## config.mk

```make
export PLATFORM = asap7
export DESIGN_NAME = mul_seq_flat
export DESIGN_NICKNAME = d
export VERILOG_FILES = /design/src/rtl/mul_seq_if.sv /design/src/rtl/mul_seq.sv /design/src/flat_wrapper.sv
export SDC_FILE = /design/constraint.sdc
export NUM_CORES = 1
export LEC_CHECK = 0
export ABC_AREA = 1
export BUFFER_PORTS_ARGS = -buffer_cell BUFx2_ASAP7_75t_R
export CORE_MARGIN = 1.5
export CORE_UTILIZATION = 54
export CORNER = WC
export DETAILED_ROUTE_END_ITERATION = 10
export GPL_TIMING_DRIVEN = 0
export PLACE_DENSITY = 0.79
export SLEW_MARGIN = 5
export SYNTH_ARGS = -nofsm -noshare
export SYNTH_HDL_FRONTEND = slang
export SYNTH_SLANG_ARGS = --single-unit
```

## constraint.sdc

```tcl
# times in ps, capacitances in fF
create_clock -name clk -period 472 [get_ports clk]
set_clock_uncertainty 10 [all_clocks]
set_input_delay 141.6 -clock clk [delete_from_list [all_inputs] [get_ports clk]]
set_output_delay 141.6 -clock clk [all_outputs]
set_load 0.5 [all_outputs]
```

## src/rtl/mul_seq_if.sv

```systemverilog
// Execute-stage multiply sequencer bus: request side from EX, result side
// toward the EX->MEM register, plus the stall to the hazard unit.
interface mul_seq_if #(
  parameter int unsigned XLEN      = 32,
  parameter int unsigned ADDR_SIZE = 5
);
  logic                 EX_mul;
  logic [XLEN-1:0]      EX_a;
  logic [XLEN-1:0]      EX_b;
  logic [ADDR_SIZE-1:0] EX_rd;
  logic                 kill;
  logic                 stall_mul;
  logic                 MUL_valid;
  logic [XLEN-1:0]      MUL_result;
  logic [ADDR_SIZE-1:0] MUL_rd;

  // Pipeline side: issues requests and flushes, consumes results.
  modport master (
    output EX_mul, EX_a, EX_b, EX_rd, kill,
    input  stall_mul, MUL_valid, MUL_result, MUL_rd
  );

  // Sequencer side.
  modport slave (
    input  EX_mul, EX_a, EX_b, EX_rd, kill,
    output stall_mul, MUL_valid, MUL_result, MUL_rd
  );
endinterface

```

## src/rtl/mul_seq.sv

```systemverilog
// Iterative radix-2 shift-add multiplier for the execute stage. Returns the
// low XLEN bits of EX_a * EX_b (sign-agnostic) and holds the front of the
// pipeline while iterating.
// Optional feature: define MUL_EARLY_OUT_EN to leave BUSY as soon as the
// remaining multiplier bits are all zero (variable latency, same result).
module mul_seq #(
  parameter int unsigned XLEN      = 32,
  parameter int unsigned ADDR_SIZE = 5,
  parameter int unsigned CNT_BITS  = 6
) (
  input  logic     clk,
  input  logic     rst,
  mul_seq_if.slave bus
);

  typedef enum logic [1:0] {StIdle, StBusy, StDone} state_e;

  localparam logic [CNT_BITS-1:0] LastCnt = CNT_BITS'(XLEN - 1);

  state_e               state_q, state_d;
  logic [XLEN-1:0]      acc_q, acc_d;
  logic [XLEN-1:0]      mcand_q, mcand_d;
  logic [XLEN-1:0]      mplier_q, mplier_d;
  logic [CNT_BITS-1:0]  cnt_q, cnt_d;
  logic [ADDR_SIZE-1:0] rd_q, rd_d;
  logic                 stall_mul;
  logic                 mul_valid;

  // Next-state, datapath iteration and handshake outputs.
  always_comb begin
    state_d   = state_q;
    acc_d     = acc_q;
    mcand_d   = mcand_q;
    mplier_d  = mplier_q;
    cnt_d     = cnt_q;
    rd_d      = rd_q;
    stall_mul = 1'b0;
    mul_valid = 1'b0;
    unique case (state_q)
      StIdle: begin
        // Stall combinationally so the requester is held from its first cycle.
        if (bus.EX_mul && !bus.kill) begin
          state_d   = StBusy;
          acc_d     = '0;
          mcand_d   = bus.EX_a;
          mplier_d  = bus.EX_b;
          rd_d      = bus.EX_rd;
          cnt_d     = '0;
          stall_mul = 1'b1;
        end
      end
      StBusy: begin
        stall_mul = 1'b1;
        if (bus.kill) begin
          state_d = StIdle;
        end else begin
          if (mplier_q[0]) begin
            acc_d = acc_q + mcand_q;
          end
          mcand_d  = mcand_q << 1;
          mplier_d = mplier_q >> 1;
          cnt_d    = cnt_q + 1'b1;
          if (cnt_q == LastCnt) begin
            state_d = StDone;
          end
`ifdef MUL_EARLY_OUT_EN
          if (mplier_d == '0) begin
            state_d = StDone;
          end
`endif
        end
      end
      StDone: begin
        // Stall drops here so the instruction leaves on the same edge as the result.
        mul_valid = !bus.kill;
        state_d   = StIdle;
      end
      default: begin
        state_d = StIdle;
      end
    endcase
  end

  // State and datapath registers with synchronous reset.
  always_ff @(posedge clk) begin
    if (rst) begin
      state_q  <= StIdle;
      acc_q    <= '0;
      mcand_q  <= '0;
      mplier_q <= '0;
      cnt_q    <= '0;
      rd_q     <= '0;
    end else begin
      state_q  <= state_d;
      acc_q    <= acc_d;
      mcand_q  <= mcand_d;
      mplier_q <= mplier_d;
      cnt_q    <= cnt_d;
      rd_q     <= rd_d;
    end
  end

  assign bus.stall_mul  = stall_mul;
  assign bus.MUL_valid  = mul_valid;
  assign bus.MUL_result = acc_q;
  assign bus.MUL_rd     = rd_q;

endmodule

```

## src/flat_wrapper.sv

```systemverilog
// flat-port wrapper written by rule: the top's interface ports become plain ports
module mul_seq_flat 
#(
  parameter int unsigned XLEN      = 32,
  parameter int unsigned ADDR_SIZE = 5,
  parameter int unsigned CNT_BITS  = 6
)
  (clk, rst, bus_EX_mul, bus_EX_a, bus_EX_b, bus_EX_rd, bus_kill, bus_stall_mul, bus_MUL_valid, bus_MUL_result, bus_MUL_rd);
  mul_seq_if #(.XLEN(XLEN), .ADDR_SIZE(ADDR_SIZE)) bus_i ();
  input  logic clk;
  input  logic rst;
  input wire logic [$bits(bus_i.EX_mul)-1:0] bus_EX_mul;
  input wire logic [$bits(bus_i.EX_a)-1:0] bus_EX_a;
  input wire logic [$bits(bus_i.EX_b)-1:0] bus_EX_b;
  input wire logic [$bits(bus_i.EX_rd)-1:0] bus_EX_rd;
  input wire logic [$bits(bus_i.kill)-1:0] bus_kill;
  output wire logic [$bits(bus_i.stall_mul)-1:0] bus_stall_mul;
  output wire logic [$bits(bus_i.MUL_valid)-1:0] bus_MUL_valid;
  output wire logic [$bits(bus_i.MUL_result)-1:0] bus_MUL_result;
  output wire logic [$bits(bus_i.MUL_rd)-1:0] bus_MUL_rd;
  assign bus_i.EX_mul = bus_EX_mul;
  assign bus_i.EX_a = bus_EX_a;
  assign bus_i.EX_b = bus_EX_b;
  assign bus_i.EX_rd = bus_EX_rd;
  assign bus_i.kill = bus_kill;
  assign bus_stall_mul = bus_i.stall_mul;
  assign bus_MUL_valid = bus_i.MUL_valid;
  assign bus_MUL_result = bus_i.MUL_result;
  assign bus_MUL_rd = bus_i.MUL_rd;
  mul_seq #(.XLEN(XLEN), .ADDR_SIZE(ADDR_SIZE), .CNT_BITS(CNT_BITS)) u_core (.clk(clk), .rst(rst), .bus(bus_i));
endmodule
```

==> Word level (Yosys, flattened, before mapping) <==
Cells that the tools add are included.
{ "op_classes": {"div": 0, "bitwise_logic": 0, "reduce_logical": 8, "add_sub_neg": 2, "multipliers": 0, "n_eq_ne": 7, "shift": 0, "magnitude_cmp": 0, "mux": 20} }
{ "op_table": {"columns": ["cell", "count"], "rows": [
  ["2-to-1 mux 32 bit", 7],
  ["one-hot mux 32 bit (2 select lines)", 3],
  ["adder 32 bit", 1],
  ["2-to-1 mux 6 bit", 2],
  ["one-hot mux 6 bit (2 select lines)", 1],
  ["adder 6 x 1 -> 6 bit (second input constant)", 1],
  ["== test 6 x 5 -> 1 bit (second input constant)", 1],
  ["2-to-1 mux 2 bit", 3],
  ["inequality test 2 x 1 -> 1 bit (second input constant)", 2],
  ["one-hot mux 2 bit (2 select lines)", 1],
  ["AND reduction 2 bit", 2],
  ["AND reduction 4 bit", 1],
  ["inequality test 3 x 2 -> 1 bit (second input constant)", 1],
  ["AND reduction 3 bit", 1],
  ["== test 2 x 1 -> 1 bit (second input constant)", 1],
  ["== test 2 bit (second input constant)", 1],
  ["logical NOT 2 bit", 1],
  ["2-to-1 mux 1 bit", 2],
  ["inequality test 2 bit (second input constant)", 1],
  ["one-hot mux 1 bit (2 select lines)", 1],
  ["nonzero test 2 bit", 1],
  ["logical AND 1 bit", 1],
  ["logical NOT 1 bit", 1]
]} }
{ "word_totals": {"output_inout_bits": 39, "latchBits": 0, "memories": 0, "elab_cells": 43, "reg_bits": 109, "ram_bits": 0, "inputBits": 73, "rom_bits": 0} }

==> Depth between registers and ports, before layout <==
Gate-level depths: netlist of run 1.
{ "logic_depth": {"word_depth": 4, "depth_mapped": 12, "mapped_depth_nobuf": 12} }

==> Least setup slack after synthesis of run 1 <==
Ideal clock, no wire load.
{ "synth_path": {"kind": "reg2reg", "startpoint": "register u_core.acc_q[1] (netlist: u_core.bus.MUL_result[1])", "endpoint": "register u_core.acc_q[26] (netlist: u_core.bus.MUL_result[26])", "path_buffers": 0, "setup_ps": 29.9, "slack_ps": -3.6, "synth_period_minus_slack_ps": 475.6, "t_required_ps": 432.1, "stages_incl_launch_ff": 13, "t_arrival_ps": 435.7, "cell_sequence": "DFFHQNx1 INVx1 FAx1 INVx1 NAND2x1 NOR2x1 OAI21x1 OAI21x1 NAND2x2 NAND2x1 AOI21x1 NAND2x1 AOI21x1"} }
{ "synth_between": {"elab_chain_len": 4} }
{ "synth_lines": {"columns": ["element", "line_no", "rtl"], "rows": [
  ["start: declaration", "mul_seq.sv:21", "logic [XLEN-1:0] acc_q, acc_d;"],
  ["start signal: assignment", "mul_seq.sv:88", "acc_q <= '0;"],
  ["start signal: assignment", "mul_seq.sv:95", "acc_q <= acc_d;"],
  ["adder 32 bit", "mul_seq.sv:58", "acc_d = acc_q + mcand_q;"],
  ["2-to-1 mux 32 bit", "mul_seq.sv:57", "if (mplier_q[0]) begin"],
  ["2-to-1 mux 32 bit", "mul_seq.sv:54", "if (bus.kill) begin"],
  ["one-hot mux 32 bit (2 select lines)", "mul_seq.sv:39", "unique case (state_q)"]
]} }
Every way passes these cells. The select of a mux whose other input is x is not followed.
A chain may end at the register's enable or synchronous reset.

==> Worst setup path after layout of run 1 <==
{ "layout_path": {"startpoint": "register u_core.state_q[0]", "endpoint": "output bus_stall_mul"} }
{ "layout_between": {"elab_chain_len": 2} }
{ "layout_lines": {"columns": ["element", "line_no", "rtl"], "rows": [
  ["start: declaration", "mul_seq.sv:20", "state_e state_q, state_d;"],
  ["start signal: assignment", "mul_seq.sv:87", "state_q <= StIdle;"],
  ["start signal: assignment", "mul_seq.sv:94", "state_q <= state_d;"],
  ["== test 2 x 1 -> 1 bit / logical NOT 2 bit (equally long branches)", "mul_seq.sv:39", null],
  ["one-hot mux 1 bit (2 select lines) *", "mul_seq.sv:39", null],
  ["end: declaration", "flat_wrapper.sv:17", "output wire logic [$bits(bus_i.stall_mul)-1:0] bus_stall_mul;"]
]} }
Mark *: on every way between the ends. The rest lies on a longest branch, timed or not.

==> qor.yml, run 1 <==
clock_tree:
  numCtsBuffers: 9
  clock_sinks: 109
  htree_levels: 3
  clock_path_buffers: 2
  cts_root_buffer: "BUFx4"
  cts_tree: "done"
  path_clk_slew_ps: 55
  cts_hold_buffers: 0
  clk_latency_ps: 105
job:
  cap_violations: 0
grt:
  grt_overflow_total: 0
  grt_use_total: 0.1024
  grt_pass1_wl_um: 4360
  grt_pass1_vias: 8943
  grt_max_degree: 22
synthesis:
  synth_nets: 1175
  ys_ff_latch: 109
  ys_seq_area_frac: 0.2547
  synth.top_cell.area_share: 0.2547
  synth_warnings: 1
  synth_area_per_cell_um2: 0.1134
  synthTopCellsByArea: "DFFHQNx1 (25%), AOI21x1 (12%), OA21x2 (9.4%)"
  synth_cell_types: 28
  syn-instance-count: 1101
  synth.largest_area_cell: "DFFHQNx1"
  netlist_area_um2: 124.8
sta:
  setup_viol: 17
  final_max_slew_viol_count: 0
  min_period_over_period: 1.063
  tns_ps: -151.2
  relSlewSlack: 0.6582
  max_slew.worst_pin.slew_ps: 109.4
  timing.final.ws_setup_ps: -29.64
  grt_setup_unrepaired: "true"
  hold_violations: 0
  period_minus_slack_ps: 501.6
  fmax_mhz: 1993
  whs_ps: 54.22
hold_path:
  hold_class: "in2reg"
  hp-start: "bus_EX_rd[0]"
final_layout:
  n_fill_cell: 1178
  num_antenna_cells: 0
  regArea_um2: 31.78
  multi_input_area_um2: 82.32
  synthToLayoutAreaGrowth_pct: 18.07
  nets: 1381
  drive_gt1_frac: 0.4276
routing:
  dr.pass1.iters: 5
  remaining_drc_errors: 0
  drtIter0Drc: 144
  vias_per_cell: 6.906
  avgRoutedWirePerCell_um: 1.990
  ant_nets: 0
  vias: 9821
  drt_wl_total_um: 2830
setup_path:
  crit_path_start: "u_core.state_q[0]"
  path_delay_family: "flip-flops"
  crit_type: "reg2out"
  path_buf_inv: 2
  crit_fanout: 3
  worstPathRequired_ps: 320
  end_kind: "output pin"
  cp_slowest_cell: "DFFHQNx1"
  start_kind: "register"
  cp_cell_sequence: "AND2x2 -> AND3x4 -> INVx4 -> NAND2x2 -> BUFx3"
  cpPeakStageDelay_ps: 110
  r2r_start: "u_core.bus.MUL_result[0]"
  cp.arrival_ps: 350
floorplan:
  fp.dieArea_um2: 331.3
  start_util: 0.5539
  die_w_um: 18.20
  num_rows: 55
  coreArea_um2: 225.3
  die_h_um: 18.20
  io_pins: 112
pwr:
  switching_share: 0.3239
  finalPower_uw: 503.6
  power.density_nw_per_um2: 3418
  cell_internal_pwr_uw: 338.5
  p_sw_uw: 163.1
  pwr-share-clk: 0.264
  power_frac_comb: 0.254
  sequentialPowerShare: 0.482
  total_leakage_power_nw: 1995
  vdd_drop_max_mv: 1.591
placement:
  dp_hpwl_um: 2228
  io_buffers: 110
  routabilityCongestion: 0.5830
run_status:
  violations: "negative setup slack"
  outcome: "finished, violations left"
==> layout make-up <==
cell class	count	share of cell area
Tap cell	110	0.02177
Buffer	60	0.03651
Multi-Input combinational cell	781	0.5586
Clock inverter	6	0.01138
Clock buffer	10	0.007618
Sequential cell	109	0.2157
Timing Repair Buffer	196	0.1016
Inverter	150	0.04680
==> cells by family (layout without fill, tap and decap cells) <==
group	Yosys count	count (layout)	share of synthesized area
AOI/OAI and AO/OA	402	402	0.3433
adders and majority gates	1	1	0.001636
DFF	109	109	0.2547
buffers and inverters	211	422	0.09287
and+or+nand+nor	334	334	0.2508
xor gates and xnor gates	44	44	0.05666
==> stage by stage <==
step | area, µm² | worst slack, ps | std cells | util
after floorplan | 124.8 | 3.934 | 1101 | -
after global placement | 136.0 | -79.66 | 1321 | 0.6038
after detailed placement | 136.0 | -79.79 | 1321 | 0.6038
after CTS | 142.8 | -32.66 | 1376 | 0.6338
after global routing | 147.4 | -39.90 | 1422 | 0.6540
final | 147.4 | -29.64 | 1422 | 0.6540
==> path summary, 6_finish.rpt <==
path                                     to  slack, ps  depth (start not counted)
hold reg to reg         u_core.mplier_q[25]         66                          1
setup reg to reg  u_core.bus.MUL_result[30]        -21                         12
setup / recovery              bus_stall_mul        -30                          5
hold / removal         u_core.bus.MUL_rd[0]         54                          2
==> power groups by stage <==
stage | combinational, mW | clock, mW | sequential [mW]
floorplan | 0.0955 | 0 | 0.250
global placement | 0.114 | 0 | 0.252
detailed placement | 0.115 | 0 | 0.252
CTS | 0.121 | 0.133 | 0.243
global route | 0.133 | 0.140 | 0.244
finish | 0.128 | 0.133 | 0.243
==> layout by cell type, fill, tap and decap left out, types with 3 or more instances in the layout <==
cell | synthesis | routed
OA211x2 | 3 | 3
INVx2 | 7 | 16
BUFx2 | 52 | 202
BUFx3 | 2 | 38
INVx1 | 142 | 131
BUFx6f | 4 | 10
OA21x2 | 115 | 115
OR2x2 | 5 | 5
OR3x1 | 30 | 30
NAND2x1 | 119 | 113
NOR2x2 | 10 | 17
NAND3x1 | 11 | 11
AND2x2 | 67 | 67
AND3x1 | 7 | 6
BUFx4f | 3 | 5
NOR2x1 | 73 | 66
NAND2x2 | 12 | 18
XOR2x2 | 19 | 19
BUFx4 | 0 | 9
OAI21x1 | 66 | 66
DFFHQNx1 | 109 | 109
XNOR2x2 | 24 | 24
AOI21x1 | 132 | 132
AO21x1 | 83 | 82
==> registers in the layout, summed over array words and instances (netlist names) <==
signal / count
u_core.bus.MUL_result: 32
u_core.mplier_q: 32
u_core.mcand_q: 32
u_core.state_q: 2
u_core.cnt_q: 6
u_core.bus.MUL_rd: 5
==> per-layer routing <==
metal,global-route usage,up-vias,wire length [µm]
M1,-,3960,-
M2,0.2281,5203,1031
M3,0.2138,576,1418
M4,0.03408,82,311
M5,0.01916,0,68
M6,0,0,0
M7,0,-,0
==> synth_stat cells <==
cell / number
OAI21x1: 66
OA21x2: 115
FAx1: 1
NOR2x1: 73
OA211x2: 3
AOI21x1: 132
BUFx4f: 3
INVx2: 7
NAND2x2: 12
NAND2x1: 119
AO21x1: 83
XNOR2x1: 1
BUFx6f: 4
OAI22x1: 1
XOR2x2: 19
NOR2x2: 10
XNOR2x2: 24
NAND3x1: 11
OR3x1: 30
BUFx3: 2
INVx1: 142
OR2x2: 5
AND3x1: 7
INVx3: 1
AND2x2: 67
AO22x1: 2
BUFx2: 52
DFFHQNx1: 109
==> repair_timing <==
action | CTS | global route
setup buffers | 40 | 47
endpoints found under the setup margin | 28 | 83
resized for setup | 29 | 38
pin swaps | 17 | 68
Note: power is estimated with default switching activity, not from simulation.
==> inputs of run 2 (changes only) <==
- BUFFER_PORTS_ARGS: -buffer_cell BUFx2_ASAP7_75t_R -> unset
- CELL_PAD_IN_SITES_DETAIL_PLACEMENT: unset -> 0
- CELL_PAD_IN_SITES_GLOBAL_PLACEMENT: unset -> 1
- CORE_UTILIZATION: 54 -> 45
- DONT_BUFFER_PORTS: unset -> 1
- HOLD_SLACK_MARGIN: unset -> 5.0
- PLACE_DENSITY: 0.79 -> unset
- PLACE_DENSITY_LB_ADDON: unset -> 0.1
==> run 2 against run 1 <==
  * The run still ends with negative setup slack unresolved
  * First-iteration DRC count fell by 59%
  * Non-clock buffer count fell by 123
  * Clock power fell by 7%
  * Sequential share of layout area rose by 1.6 points
  * Combinational power fell by 10%
  * Utilization fell by 15 points
  * Register-to-register slack improved by 8 ps
  * Critical path type is now reg2reg
  * Largest power group unchanged
==> qor.yml, run 2 (synthesized netlist as in run 1, its figures left out) <==
sta:
  tns_ps: -33.81
  min_period_over_period: 1.029
  hold_violations: 0
  fmax_mhz: 2058
  period_minus_slack_ps: 485.8
  whs_ps: 27.25
  grt_setup_unrepaired: "true"
  relSlewSlack: 0.6249
  final_max_slew_viol_count: 0
  timing.final.ws_setup_ps: -13.84
  setup_viol: 7
  max_slew.worst_pin.slew_ps: 120.0
placement:
  dp_hpwl_um: 2404
  pre_cts_ws_ps: -58.99
  placed_cell_area_um2: 128.4
  placedCellCount: 1223
  io_buffers: 0
  routabilityCongestion: 0.5799
final_layout:
  nets: 1258
  final_cell_area_um2: 137.5
  layout_commonest_cell: "INVx1"
  final_cell_mix: "INVx1 (134), AOI21x1 (132), OA21x2 (115)"
  synthToLayoutAreaGrowth_pct: 10.16
  final_core_util: 0.5019
  drive_gt1_frac: 0.3625
  n_fill_cell: 1592
  regArea_um2: 31.80
  fin_cells: 1311
  multi_input_area_um2: 82.07
  num_antenna_cells: 0
routing:
  avgRoutedWirePerCell_um: 2.265
  remaining_drc_errors: 0
  dr_wl_m3_um: 1425
  dr.pass1.iters: 4
  vias: 9131
  wl_m2_um: 1218
  vias_per_cell: 6.965
  ant_nets: 0
  drtIter0Drc: 59
  drt_wl_total_um: 2970
  wl_m4_um: 226
clock_tree:
  cts_tree: "done"
  path_clk_slew_ps: 61
  clock_sinks: 109
  numCtsBuffers: 9
  clk_latency_ps: 107
  htree_levels: 3
  clock_path_buffers: 2
  cts_root_buffer: "BUFx4"
  cts_hold_buffers: 0
setup_path:
  crit_fanout: 4
  rr_worst_depth: 11
  rr_endpoint: "u_core.bus.MUL_result[30]"
  crit_path_start: "u_core.mcand_q[25]"
  r2r_slack_ps: -14
  cp.arrival_ps: 556
  worstPathRequired_ps: 542
  start_kind: "register"
  end_kind: "register"
  r2r_start: "u_core.mcand_q[25]"
  crit_type: "reg2reg"
floorplan:
  die_h_um: 19.65
  num_rows: 61
  start_util: 0.4556
  fp.dieArea_um2: 386.2
  io_pins: 112
  coreArea_um2: 273.9
  die_w_um: 19.65
hold_path:
  hold_class: "in2reg"
  holdPathEnd: "u_core.bus.MUL_rd[1]"
  hp-start: "bus_EX_rd[1]"
  min_path_cells: 1
grt:
  grt_overflow_total: 0
  grt_pass1_wl_um: 4481
  grt_max_degree: 21
  grt_pass1_vias: 8439
  grt_use_total: 0.09224
job:
  cap_violations: 0
run_status:
  violations: "negative setup slack"
  outcome: "finished, violations left"
pwr:
  power.density_nw_per_um2: 3505
  finalPower_uw: 481.9
  vdd_drop_max_mv: 1.470
  total_leakage_power_nw: 1792
run 2: report_power, final:
| group | total (mW) | internal [mW] | switching, mW |
|---|---|---|---|
| combinational | 0.115 | 0.0547 | 0.0589 |
| clock | 0.124 | 0.0378 | 0.0862 |
| sequential | 0.243 | 0.230 | 0.0122 |
| total | 0.482 | 0.323 | 0.157 |
run 2: cell type report:
cell class,count,area share
timing repair buffer,73,0.04178
clock buffer,10,0.007211
inverter,150,0.04974
multi-input combinational,781,0.5969
sequential,109,0.2313
clock inverter,6,0.009438
tap,122,0.02587
buffer,60,0.03775
run 2: worst max path at each step:
stage / endpoint / cells past startpoint
2_1_floorplan: u_core.bus.MUL_result[26] / 12
6_report: u_core.bus.MUL_result[30] / 11
4_1_cts: u_core.bus.MUL_result[30] / 12
5_1_grt: u_core.bus.MUL_result[26] / 12
3_5_place_dp: u_core.bus.MUL_result[26] / 12
3_3_place_gp: u_core.bus.MUL_result[26] / 12
run 2: critical path, cell delays in order (launching register included):
cell	delay, ps
DFFHQNx1	104
XNOR2x2	73
NOR2x1	35
NAND2x1	32
INVx1	23
NAND2x1	22
NOR2x1	26
OAI21x1	34
BUFx3	38
NAND3x1	20
NAND2x1	20
AOI21x1	19
run 2: timing repair:
item | 4_1_cts | 5_1_grt
pin swaps | 35 | 37
gates resized for setup | 28 | 17
setup endpoints to repair | 20 | 53
setup buffers | 48 | 25
run 2: metal layers:
metal | GRT usage | part of all wire | up-vias
M7 | 0 | 0 | -
M6 | 0 | 0 | 0
M5 | 0.02169 | 0.033 | 0
M4 | 0.03113 | 0.076 | 78
M3 | 0.1869 | 0.48 | 351
M2 | 0.2084 | 0.41 | 4988
M1 | - | - | 3714
